File: config.mk
export PLATFORM = asap7
export DESIGN_NAME = appro_mul_iter
export DESIGN_NICKNAME = d
export VERILOG_FILES = /design/src/rtl/appro_mul_pkg.sv /design/src/rtl/appro_tile3x3.sv /design/src/rtl/appro_mul_iter.sv
export SDC_FILE = /design/constraint.sdc
export NUM_CORES = 1
export LEC_CHECK = 0
export BUFFER_PORTS_ARGS = -buffer_cell BUFx2_ASAP7_75t_R
export CORE_MARGIN = 1
export CORE_UTILIZATION = 25
export CORNER = TC
export DETAILED_ROUTE_END_ITERATION = 10
export PLACE_DENSITY = 0.51
export SLEW_MARGIN = 30
export SYNTH_ARGS = -nofsm -noshare
export SYNTH_HDL_FRONTEND = slang
export SYNTH_SLANG_ARGS = --single-unit
File: constraint.sdc
# times in ps, capacitances in fF
create_clock -name clk -period 720 [get_ports clk]
set_clock_uncertainty 5 [all_clocks]
set_input_delay 36 -clock clk [delete_from_list [all_inputs] [get_ports clk]]
set_output_delay 36 -clock clk [all_outputs]
set_load 0.5 [all_outputs]
File: src/rtl/appro_mul_pkg.sv
// Shared types and helpers for the iterative approximate multiplier.
// Digits are 3 bits wide; k2_approx is the 2x2 kernel with 3*3 mapped to 7.
package appro_mul_pkg;

  typedef enum logic [1:0] {IDLE, CALC, DONE} state_t;

  localparam int DIGIT_W = 3;

  function automatic int num_digits(input int width);
    return width / DIGIT_W;
  endfunction

  function automatic logic [3:0] k2_approx(input logic [1:0] x, input logic [1:0] y);
    if (x == 2'd3 && y == 2'd3) return 4'd7;
    return {2'b00, x} * {2'b00, y};
  endfunction

endpackage

File: src/rtl/appro_tile3x3.sv
// Combinational 3x3 multiplier tile, exact or approximate (never above exact).
// Zero latency; no flow control.
module appro_tile3x3
  import appro_mul_pkg::*;
(
  input  logic [2:0] x,
  input  logic [2:0] y,
  input  logic       approx,
  output logic [5:0] p
);

  logic [5:0] exact_p;
  logic [5:0] approx_p;

  assign exact_p = {3'b000, x} * {3'b000, y};

  // x*y split as 4*x2*y + 4*y2*x[1:0] + x[1:0]*y[1:0]; only the last term is approximated
  assign approx_p = (x[2] ? {1'b0, y, 2'b00} : 6'd0)
                  + (y[2] ? {2'b00, x[1:0], 2'b00} : 6'd0)
                  + {2'b00, k2_approx(x[1:0], y[1:0])};

  assign p = approx ? approx_p : exact_p;

endmodule

File: src/rtl/appro_mul_iter.sv
// Iterative digit-serial approximate multiplier, one B digit per cycle, K-cycle latency.
// Valid/ready on both sides; APPRO_MUL_ERR_EN adds out_err (exact minus approximate).
module appro_mul_iter
  import appro_mul_pkg::*;
#(
  parameter int WIDTH         = 9,
  parameter int APPROX_DIGITS = 2
) (
  input  logic               clk,
  input  logic               rst_n,
  input  logic               in_valid,
  output logic               in_ready,
  input  logic [WIDTH-1:0]   in_a,
  input  logic [WIDTH-1:0]   in_b,
  input  logic               in_mode,
  output logic               out_valid,
  input  logic               out_ready,
  output logic [2*WIDTH-1:0] out_p,
  output logic               out_mode,
  output logic               busy
`ifdef APPRO_MUL_ERR_EN
  ,
  output logic [2*WIDTH-1:0] out_err
`endif
);

  localparam int K     = num_digits(WIDTH);
  localparam int ACC_W = 2 * WIDTH;
  localparam int IDX_W = (K > 1) ? $clog2(K) : 1;

  state_t             state_q;
  logic [WIDTH-1:0]   a_q, b_q;
  logic               mode_q;
  logic [IDX_W-1:0]   idx_q;
  logic [ACC_W-1:0]   acc_q, acc_d;
  logic [ACC_W-1:0]   out_p_q;
  logic               out_mode_q, out_valid_q;
  logic [DIGIT_W-1:0] b_dig;
  logic [K-1:0]       tile_approx;
  logic [5:0]         tile_p [K];
  logic [ACC_W-1:0]   row;

  assign b_dig = b_q[DIGIT_W*idx_q +: DIGIT_W];

  for (genvar gi = 0; gi < K; gi++) begin : g_row
    assign tile_approx[gi] = mode_q && ((gi + int'(idx_q)) < APPROX_DIGITS);
    appro_tile3x3 u_tile (
      .x      (a_q[DIGIT_W*gi +: DIGIT_W]),
      .y      (b_dig),
      .approx (tile_approx[gi]),
      .p      (tile_p[gi])
    );
  end

  always_comb begin
    row = '0;
    for (int i = 0; i < K; i++) row = row + (ACC_W'(tile_p[i]) << (DIGIT_W * i));
    acc_d = acc_q + (row << (DIGIT_W * int'(idx_q)));
  end

`ifdef APPRO_MUL_ERR_EN
  logic [5:0]       tile_ex_p [K];
  logic [ACC_W-1:0] row_ex, acc_ex_q, acc_ex_d, out_err_q;

  for (genvar gi = 0; gi < K; gi++) begin : g_row_ex
    appro_tile3x3 u_tile_ex (
      .x      (a_q[DIGIT_W*gi +: DIGIT_W]),
      .y      (b_dig),
      .approx (1'b0),
      .p      (tile_ex_p[gi])
    );
  end

  always_comb begin
    row_ex = '0;
    for (int i = 0; i < K; i++) row_ex = row_ex + (ACC_W'(tile_ex_p[i]) << (DIGIT_W * i));
    acc_ex_d = acc_ex_q + (row_ex << (DIGIT_W * int'(idx_q)));
  end

  always_ff @(posedge clk) begin
    if (!rst_n) begin
      acc_ex_q  <= '0;
      out_err_q <= '0;
    end else if (state_q == CALC) begin
      acc_ex_q <= acc_ex_d;
      if (idx_q == IDX_W'(K - 1)) out_err_q <= acc_ex_d - acc_d;
    end else if (in_valid && in_ready) begin
      acc_ex_q <= '0;
    end
  end

  assign out_err = out_err_q;
`endif

  // DONE can hand its result off and take new operands on the same edge
  assign in_ready = (state_q == IDLE) || (state_q == DONE && out_ready);

  always_ff @(posedge clk) begin
    if (!rst_n) begin
      state_q     <= IDLE;
      a_q         <= '0;
      b_q         <= '0;
      mode_q      <= 1'b0;
      idx_q       <= '0;
      acc_q       <= '0;
      out_p_q     <= '0;
      out_mode_q  <= 1'b0;
      out_valid_q <= 1'b0;
    end else begin
      case (state_q)
        IDLE: begin
          if (in_valid) begin
            a_q     <= in_a;
            b_q     <= in_b;
            mode_q  <= in_mode;
            acc_q   <= '0;
            idx_q   <= '0;
            state_q <= CALC;
          end
        end
        CALC: begin
          acc_q <= acc_d;
          idx_q <= idx_q + 1'b1;
          if (idx_q == IDX_W'(K - 1)) begin
            out_p_q     <= acc_d;
            out_mode_q  <= mode_q;
            out_valid_q <= 1'b1;
            state_q     <= DONE;
          end
        end
        DONE: begin
          if (out_ready) begin
            out_valid_q <= 1'b0;
            if (in_valid) begin
              a_q     <= in_a;
              b_q     <= in_b;
              mode_q  <= in_mode;
              acc_q   <= '0;
              idx_q   <= '0;
              state_q <= CALC;
            end else begin
              state_q <= IDLE;
            end
          end
        end
        default: state_q <= IDLE;
      endcase
    end
  end

  assign out_valid = out_valid_q;
  assign out_p     = out_p_q;
  assign out_mode  = out_mode_q;
  assign busy      = (state_q == CALC);

endmodule
==> results of run 1 <==
==> sequential cells by signal, summed over array words and instances (netlist names) <==
name,flops
a_q,9
acc_q,18
b_q,9
idx_q,2
mode_q,1
out_mode,1
out_p,18
out_valid,1
state_q,2
==> worst max-delay path, stage by stage (launching register included) <==
cell and delay, ps:
DFFHQNx1 60, BUFx6f 25, NAND2x2 8, OA211x2 38, NOR2x1 17, NOR2x1 17, FAx1 72, OR3x1 37
INVx1 13, NAND2x1 14, FAx1 56, AO21x1 28, OA211x2 41, AO21x1 31, OA211x2 38, OR3x1 33
OA31x2 29, OR4x1 37, AO21x1 29, AO32x1 38, AO21x1 27, XNOR2x1 23, AO32x1 31
==> area by class of cell <==
type / instances / area share
Multi-Input combinational cell: 509 / 0.590
Sequential cell: 61 / 0.183
Timing Repair Buffer: 158 / 0.137
Tap cell: 132 / 0.0396
Inverter: 72 / 0.0335
Clock buffer: 14 / 0.0168
==> kinds of logic after synthesis <==
family          after synthesis  synth area share
compound gates              218             0.322
xor+xnor                     38            0.0761
fa+ha+maj                    16            0.0341
buf+inv                     105            0.0749
flops                        61             0.220
simple gates                237             0.273
==> power breakdown <==
| group | switching, mW | total [mW] | internal (mW) |
|---|---|---|---|
| clock network | 0.0362 | 0.0766 | 0.0404 |
| logic | 0.0618 | 0.123 | 0.0610 |
| registers | 0.00329 | 0.109 | 0.106 |
| total | 0.101 | 0.308 | 0.207 |
==> how the worst max path moves through the flow <==
stage                         from   endpoint  cells past startpoint  slack, ps
after floorplan           idx_q[0]  out_p[16]                     24        -98
after global placement    idx_q[0]  out_p[16]                     22        -36
after detailed placement  idx_q[0]  out_p[16]                     22        -42
after CTS                 idx_q[0]  out_p[16]                     22        -29
after global routing      idx_q[0]  out_p[16]                     22        -57
final                     idx_q[0]  acc_q[15]                     22        -37
==> layer usage <==
layer	wire length [um]	part of all wire	up-vias	track usage
M5	27	0.014	0	0.0110
M1	-	-	2638	-
M2	835	0.43	3645	0.138
M7	0	0	-	0
M3	977	0.51	212	0.120
M6	0	0	0	0
M4	92	0.048	33	0.0138
==> cell usage in the layout, fill, tap and decap left out, types with 4 or more instances in the layout <==
| master | count |
|---|---|
| AOI211x1 | 5 |
| AO32x1 | 14 |
| INVx1 | 68 |
| AOI21x1 | 16 |
| OA31x2 | 6 |
| OR2x2 | 27 |
| DFFHQNx1 | 61 |
| XOR2x2 | 7 |
| NOR3x1 | 8 |
| AO31x2 | 4 |
| OR3x1 | 31 |
| XNOR2x2 | 27 |
| BUFx4 | 9 |
| OA211x2 | 45 |
| OA21x2 | 31 |
| OAI22x1 | 7 |
| BUFx6f | 4 |
| NAND2x1 | 37 |
| MAJx2 | 7 |
| NOR2x1 | 17 |
| AO21x1 | 58 |
| AO221x1 | 5 |
| BUFx3 | 104 |
| AO211x2 | 7 |
| OAI21x1 | 7 |
| AOI22x1 | 4 |
| BUFx2 | 51 |
| FAx1 | 9 |
| XNOR2x1 | 4 |
| OR4x1 | 9 |
| AND4x1 | 4 |
| AND2x2 | 49 |
| AND3x1 | 37 |
| NAND3x1 | 4 |
==> timing repair <==
item,in CTS,in global routing
pin swaps,18,14
gates resized for setup,5,3
endpoints found under the setup margin,18,23
hold buffers,6,0
endpoints found under the hold margin,6,0
setup buffers,5,6
==> key figures, run 1 <==
Run status
  – Status: finished, violations left
  – Failing checks: setup timing

Cells and area
  – Final core utilization: 0.304
  – Sequential standard cell area: 17.8 um^2
  – Post-route cell area: 97.2 um^2
  – Fillers: 1486
  – Multi-input logic area: 57.3 um^2
  – Number of nets in the layout: 843
  – Share of cells above drive strength 1: 0.498
  – N_diodes: 0
  – Non-Filler Instances: 946
  – Area delta synth->final: 20.2%

Synth
  – Post-Syn Area per Cell: 0.120 um^2
  – Synthesized cell area: 80.8 um^2
  – Fraction of registers with async set or reset after synthesis: 0
  – Main synth FF type: DFFHQNx1
  – FF+latch count, synth: 61
  – Synth Instances: 675
  – Seq/Total Area, Yosys: 0.220
  – Area leader, netlist: DFFHQNx1
  – Post-synth net total: 707
  – Ranking of synthesized cells by instance count: INVx1, DFFHQNx1, AO21x1, AND2x2, OA211x2
  – Area fraction of the dominant cell type after synthesis: 0.220
  – Yosys warning total: 1
  – Synth unique cells: 44
  – Area contributors post-synth: DFFHQNx1, AO21x1, OA211x2
  – Most instantiated library cell after synthesis: INVx1

Worst setup path
  – Worst setup SP type: flop
  – Kind of critical path: flop to flop
  – Worst setup EP type: flop
  – Crit path max fanout: 6
  – Reg2reg end: acc_q[15]
  – CP required: 772 ps
  – Worst path arrival time: 809 ps
  – Reg2Reg Launch Point: idx_q[0]
  – R2r setup slk: -37 ps
  – Worst R2R Path Depth: 22

GRT
  – Vias in the first global route: 6063
  – First-pass GRT wire length: 3.05 mm
  – Tot GR Track Use: 0.0586
  – GRT overflow: 0
  – Largest net degree at the start of global routing: 61

Clock tree
  – Clock sinks: 61
  – Root buf cell: BUFx4
  – Clock Latency Late Sink: 64 ps
  – CTS H-tree lvls: 3
  – TritonCTS clock tree: done
  – CTS buffer count: 9
  – Clock buffer depth: 2
  – Clk pin slew, worst setup/hold paths: 22 ps

Die
  – Initial Utilization: 0.253
  – Die height: 20.0 um
  – Rows: 66
  – Core area: 319 um^2
  – Die area: 399 um^2
  – Num ports: 45
  – Horiz. Die Dim: 20.0 um

Power
  – Leakage power: 103 nW
  – Overall power: 0.308 mW
  – VDD IR max: 1310 uV
  – Power per cell area: 3170 nW/um^2

Placement
  – Pre-CTS setup slack: -42.0 ps
  – Dpl cells: 915
  – Post-DP HPWL: 1.55 mm
  – Placed cell area: 93.9 um^2
  – IO Port Bufs: 44
  – GP Congestion: 0.548

Timing
  – Setup TNS: -496 ps
  – Hold Violations, Final: 0
  – Crit path time final: 757 ps
  – Slew HR: 0.351
  – Slew Viols, Final: 0
  – Hold slack: 11.6 ps
  – Actual slew at the worst max-slew pin: 208 ps
  – F_max: 1320 MHz
  – RSZ-0062 raised after global routing: true
  – Final period utilization: 1.05
  – Setup ws final: -36.9 ps
  – Final Setup Violations: 18

Hold path
  – Hold_sp: out_ready
  – Min-Delay Path Class: input port to flop
  – Hold Crit Depth: 4
  – Hold endpoint: state_q[1]

Drt
  – Drt first-iter violations: 102
  – Vias per cell: 6.90
  – Final wirelength: 1.93 mm
  – Final ANT Viol Nets: 0
  – DRT Pass-1 Iters: 4
  – Drt drc: 0
  – Drt wl/cell: 2.04 um
  – Vias post-DR: 6528

Run
  – Max Cap Viol: 0
(Power assumes the default switching activity.)
==> run 2, diff against run 1 <==
Settings changed: CORE_UTILIZATION 25 to 54, PLACE_DENSITY 0.51 to 0.85.
==> key figures, run 2 (synthesis gave the netlist of run 1 again) <==
Power
  – Power per cell area: 3290 nW/um^2 (+3.7%)
  – Leakage power: 103 nW (+0.19%)
  – VDD IR max: 1120 uV (-15%)

Placement
  – Pre-CTS setup slack: -45.1 ps (-3.14 ps)
  – Dpl cells: 863 (-5.7%)
  – IO Port Bufs: 44 (unchanged)
  – GP Congestion: 0.591 (+7.9%)
  – Post-DP HPWL: 1.40 mm (-9.5%)
  – Placed cell area: 91.7 um^2 (-2.3%)

GRT
  – Vias in the first global route: 6307 (+4.0%)
  – Tot GR Track Use: 0.112 (+0.0538)
  – Largest net degree at the start of global routing: 61 (unchanged)
  – First-pass GRT wire length: 2.91 mm (-4.4%)
  – GRT overflow: 0 (unchanged)

Cells and area
  – N_diodes: 0 (unchanged)
  – Non-Filler Instances: 900 (-4.9%)
  – Most common cell after layout, fill and taps aside: BUFx3
  – Area delta synth->final: 19.0%
  – Number of nets in the layout: 838 (-0.59%)
  – Share of cells above drive strength 1: 0.496 (-0.00125)
  – Commonest non-fill, non-tap cells in the layout: BUFx3, INVx1, DFFHQNx1, AO21x1
  – Fillers: 662 (-55%)
  – Post-route cell area: 96.1 um^2 (-1.1%)

Timing
  – Setup TNS: -453 ps (+43.0 ps)
  – Slew HR: 0.380 (+0.0297)
  – Final Setup Violations: 18 (unchanged)
  – Hold Violations, Final: 0 (unchanged)
  – Hold slack: 14.6 ps (+2.97 ps)
  – RSZ-0062 raised after global routing: true
  – Actual slew at the worst max-slew pin: 198 ps (-9.50 ps)
  – Setup ws final: -37.6 ps (-0.623 ps)
  – Slew Viols, Final: 0 (unchanged)
  – F_max: 1320 MHz (about the same)
  – Crit path time final: 758 ps (+0.623 ps)
  – Final period utilization: 1.05 (about the same)

Clock tree
  – Clock buffer depth: 2 (unchanged)
  – Clock Latency Late Sink: 64 ps (about the same)
  – TritonCTS clock tree: done
  – Clk pin slew, worst setup/hold paths: 22 ps (about the same)
  – Root buf cell: BUFx4
  – CTS H-tree lvls: 3 (unchanged)
  – CTS buffer count: 9 (unchanged)
  – Clock sinks: 61 (unchanged)

Worst setup path
  – Worst path arrival time: 802 ps (-7 ps)
  – Top Family by Delay on Critical Path: compound AO/OA/AOI/OAI gates
  – Worst setup SP type: flop
  – Crit path max fanout: 7 (+1)
  – Slowest CP cell: FAx1
  – Kind of critical path: flop to flop
  – CP dominant cell by count: OA211x2
  – CP required: 765 ps (-7 ps)
  – Buf/Inv on CP: 2 (unchanged)
  – Worst setup EP type: flop
  – CP Cell Sequence: BUFx6f -> NAND2x2 -> OA211x2 -> NOR2x1 -> NOR2x1 -> FAx1 -> OR3x1 -> INVx1 -> NAND2x1 -> FAx1 -> AO21x1 -> OA211x2 -> AO21x1 -> OA211x2 -> OR3x1 -> OR3x2 -> XNOR2x1 -> AO31x2 -> AND4x2 -> OR2x2 -> AO211x2 -> AO32x2
  – Slowest stage delay, CP: 73 ps (about the same)
  – R2r setup slk: -38 ps (about the same)

Run
  – Max Cap Viol: 0 (unchanged)

Run status
  – Failing checks: setup timing
  – Status: finished, violations left

Drt
  – Vias per cell: 7.67 (+11%)
  – Routed M4 length: 175 um (+90%)
  – Drt first-iter violations: 214 (+110%)
  – DRT Pass-1 Iters: 4 (unchanged)
  – Drt wl/cell: 2.04 um (-0.27%)
  – Wl on M2: 610 um (-27%)
  – Final ANT Viol Nets: 0 (unchanged)
  – Drt drc: 0 (unchanged)
  – Vias post-DR: 6903 (+5.7%)
  – Final wirelength: 1.83 mm (-5.1%)
  – M3 wire length: 1.02 mm (+3.9%)

Hold path
  – Min-Delay Path Class: input port to flop

Die
  – Rows: 45 (-32%)
  – Core area: 148 um^2 (-54%)
  – Horiz. Die Dim: 14.2 um (-29%)
  – Num ports: 45 (unchanged)
  – Die height: 14.2 um (-29%)
  – Die area: 203 um^2 (-49%)
  – Initial Utilization: 0.545 (+0.292)
-- run 2: cell types whose count changed in the layout (fill, tap and decap cells not counted), moves of 2 or more --
cell / before / now
BUFx10: 2 / 0
BUFx3: 104 / 93
BUFx4f: 2 / 5
BUFx6f: 4 / 8
INVx3: 1 / 3
-- run 2: routing by layer --
layer  GRT usage  share of wire  up-vias
M7             0              0        -
M3         0.261           0.55      473
M2         0.227           0.33     3755
M1             -              -     2628
M6             0              0        0
M5        0.0241          0.019        0
M4        0.0252          0.095       47
-- run 2: worst min-delay path, delay by kind of cell --
family / cells / cell delay [ps]
AOI/OAI and AO/OA: 1 / 10
and+or+nand+nor: 1 / 19
buffers and inverters: 2 / 31
-- run 2: report_power, final --
part           internal (mW)  leakage (nW)  switching (mW)  total, mW
Sequential             0.106          13.5         0.00350      0.109
Clock                 0.0448          2.35          0.0381     0.0829
Combinational         0.0614          86.9          0.0628      0.124
Total                  0.212           103           0.104      0.316
-- run 2: repair_timing --
item / CTS / global route
endpoints found under the hold margin: 6 / 0
setup buffers: 6 / 10
gates resized for setup: 6 / 8
hold buffers: 6 / 0
setup endpoints to repair: 18 / 24
pin swaps: 26 / 16
-- run 2: layout make-up --
cell class / instances / area, um^2 / area share
multi-input combinational: 509 / 57.4 / 0.598
sequential: 61 / 17.8 / 0.185
timing repair buffer: 153 / 13.2 / 0.137
inverter: 72 / 3.25 / 0.0338
tap: 90 / 2.62 / 0.0273
clock buffer: 13 / 1.71 / 0.0177
clock inverter: 2 / 0.146 / 0.00152
-- run 2: per-stage QoR --
step	total power, mW	utilization
after floorplan	0.203	-
after global placement	0.228	0.619
after detailed placement	0.230	0.619
after CTS	0.312	0.639
after global routing	0.324	0.648
final	0.316	0.648
-- run 2: worst paths after layout --
kind / startpoint / endpoint / cells past startpoint
worst max-delay path: idx_q[0] / out_p[16] / 22
worst min-delay path: out_ready / state_q[1] / 4
worst max register to register: idx_q[0] / out_p[16] / 22
worst min register to register: out_p[14] / out_p[14] / 2
==> run 3, diff against run 2 <==
Settings changed: CELL_PAD_IN_SITES_DETAIL_PLACEMENT set to 1, CELL_PAD_IN_SITES_GLOBAL_PLACEMENT set to 1, CORE_UTILIZATION 54 to 45, CTS_BUF_LIST set to BUFx8_ASAP7_75t_R, PLACE_DENSITY 0.85 to 0.89.
==> key figures, run 3 (synthesis gave the netlist of run 1 again) <==
Drt
  – Wl on M2: 735 um (+20%)
  – Drt drc: 0 (unchanged)
  – DRT Pass-1 Iters: 4 (unchanged)
  – Vias post-DR: 6940 (+0.54%)
  – Final ANT Viol Nets: 0 (unchanged)
  – Vias per cell: 7.71 (+0.54%)
  – M3 wire length: 1.24 mm (+22%)
  – Final wirelength: 2.19 mm (+20%)
  – Drt wl/cell: 2.44 um (+20%)
  – Drt first-iter violations: 152 (-29%)
  – Routed M4 length: 168 um (-4.0%)
  – Top sig layer: M5

Placement
  – IO Port Bufs: 44 (unchanged)
  – Post-DP HPWL: 1.64 mm (+17%)
  – Dpl cells: 874 (+1.3%)
  – GP Congestion: 0.591 (about the same)
  – Pre-CTS setup slack: -59.4 ps (-14.3 ps)

Power
  – Power per cell area: 3460 nW/um^2 (+5.2%)
  – VDD IR max: 1370 uV (+22%)
  – Leakage power: 102 nW (-0.63%)

Timing
  – Final Setup Violations: 20 (+2)
  – F_max: 1290 MHz (-2.0%)
  – RSZ-0062 raised after global routing: true
  – Slew Viols, Final: 0 (unchanged)
  – Crit path time final: 773 ps (+15.7 ps)
  – Actual slew at the worst max-slew pin: 212 ps (+14.2 ps)
  – Final period utilization: 1.07 (+0.0218)
  – Hold Violations, Final: 0 (unchanged)
  – Setup ws final: -53.3 ps (-15.7 ps)
  – Slew HR: 0.336 (-0.0444)

Worst setup path
  – Slowest CP cell: DFFHQNx1
  – Worst setup EP type: flop
  – Worst path arrival time: 810 ps (+7 ps)
  – Slowest stage delay, CP: 63 ps (-10 ps)
  – Worst R2R Path Depth: 23 (+4.5%)
  – Worst setup SP type: flop
  – Reg2reg end: out_p[16]
  – Top Family by Delay on Critical Path: compound AO/OA/AOI/OAI gates
  – Buf/Inv on CP: 5 (+3)
  – CP Cell Sequence: BUFx6f -> INVx4 -> OR3x1 -> BUFx3 -> AO21x1 -> OR4x1 -> OA211x2 -> BUFx3 -> NAND3x1 -> NAND2x1 -> AND2x2 -> FAx1 -> OA22x2 -> MAJx2 -> INVx1 -> MAJx2 -> AND3x1 -> AO221x1 -> AO31x2 -> AND4x2 -> OR2x2 -> AO211x2 -> AO32x2
  – Reg2Reg Launch Point: idx_q[0]
  – R2r setup slk: -53 ps (-16 ps)
  – Kind of critical path: flop to flop
  – CP required: 757 ps (-8 ps)
  – Crit path max fanout: 10 (+3)

GRT
  – Vias in the first global route: 6772 (+7.4%)
  – Largest net degree at the start of global routing: 61 (unchanged)
  – Tot GR Track Use: 0.109 (-0.00348)
  – First-pass GRT wire length: 3.40 mm (+17%)
  – GRT overflow: 0 (unchanged)

Clock tree
  – Clock sinks: 61 (unchanged)
  – Root buf cell: BUFx8
  – Clk pin slew, worst setup/hold paths: 15 ps (-7 ps)
  – CTS buffer count: 9 (unchanged)
  – CTS H-tree lvls: 3 (unchanged)
  – TritonCTS clock tree: done
  – Clock Latency Late Sink: 55 ps (-10 ps)
  – Clock buffer depth: 2 (unchanged)

Die
  – Horiz. Die Dim: 15.4 um (+8.2%)
  – Initial Utilization: 0.458 (-0.0870)
  – Rows: 49 (+8.9%)
  – Num ports: 45 (unchanged)
  – Die height: 15.4 um (+8.2%)
  – Die area: 237 um^2 (+17%)
  – Core area: 176 um^2 (+19%)

Cells and area
  – Number of nets in the layout: 830 (-0.95%)
  – Area delta synth->final: 18.7%
  – N_diodes: 0 (unchanged)
  – Fillers: 1260 (+90%)
  – Share of cells above drive strength 1: 0.491 (-0.00502)
  – Most common cell after layout, fill and taps aside: BUFx3
  – Non-Filler Instances: 900 (unchanged)
  – Commonest non-fill, non-tap cells in the layout: BUFx3, INVx1, DFFHQNx1, AO21x1, AND2x2

Run status
  – Failing checks: setup timing
  – Status: finished, violations left

Run
  – Max Cap Viol: 0 (unchanged)

Hold path
  – Hold endpoint: b_q[1]
  – Hold Crit Depth: 2 (-2)
  – Min-Delay Path Class: input port to flop
  – Hold_sp: in_b[1]
run 3: metal layers:
layer,vias to the layer above,GRT usage
M6,0,0
M2,3875,0.218
M5,0,0.0247
M1,2616,-
M7,-,0
M3,393,0.258
M4,56,0.0194
run 3: where the power goes:
part / switching, mW / total (mW) / internal, mW
sequential: 0.00360 / 0.110 / 0.107
clock: 0.0405 / 0.0983 / 0.0578
combinational: 0.0638 / 0.123 / 0.0596
run 3: what timing repair did:
action / in CTS / in global routing
endpoints found under the setup margin: 20 / 24
hold buffers: 0 / 0
resized for setup: 1 / 8
setup buffers: 6 / 4
pin swaps: 17 / 25
gates cloned: 1 / 0
run 3: how the worst max path moves through the flow:
stage             start         to  slack (ps)  cells past startpoint
2_1_floorplan  idx_q[0]  out_p[16]         -98                     24
3_3_place_gp   idx_q[0]  out_p[16]         -33                     22
3_5_place_dp   idx_q[0]  out_p[16]         -59                     24
4_1_cts        idx_q[0]  out_p[16]         -43                     24
5_1_grt        idx_q[0]  acc_q[12]         -76                     25
6_report       idx_q[0]  out_p[16]         -53                     23
run 3: final cells by class:
cell class,count,area [um^2],area share
inverters,72,3.27,0.0340
multi-input cells,509,57.4,0.598
well taps,98,2.86,0.0298
clock buffers,12,2.10,0.0219
clock inverters,3,0.233,0.00243
repair buffers,145,12.3,0.128
flip-flops and latches,61,17.8,0.185
run 3: through the flow:
step	utilization	hold WS, ps	setup TNS [ps]	cell area (um^2)	power, mW
floorplan	-	43.8	-1373	81.1	0.203
global placement	0.522	60.0	-324	92.2	0.228
detailed placement	0.522	61.8	-756	92.2	0.231
CTS	0.539	7.54	-588	95.2	0.330
global route	0.544	5.54	-1225	95.9	0.341
finish	0.544	8.74	-743	95.9	0.332
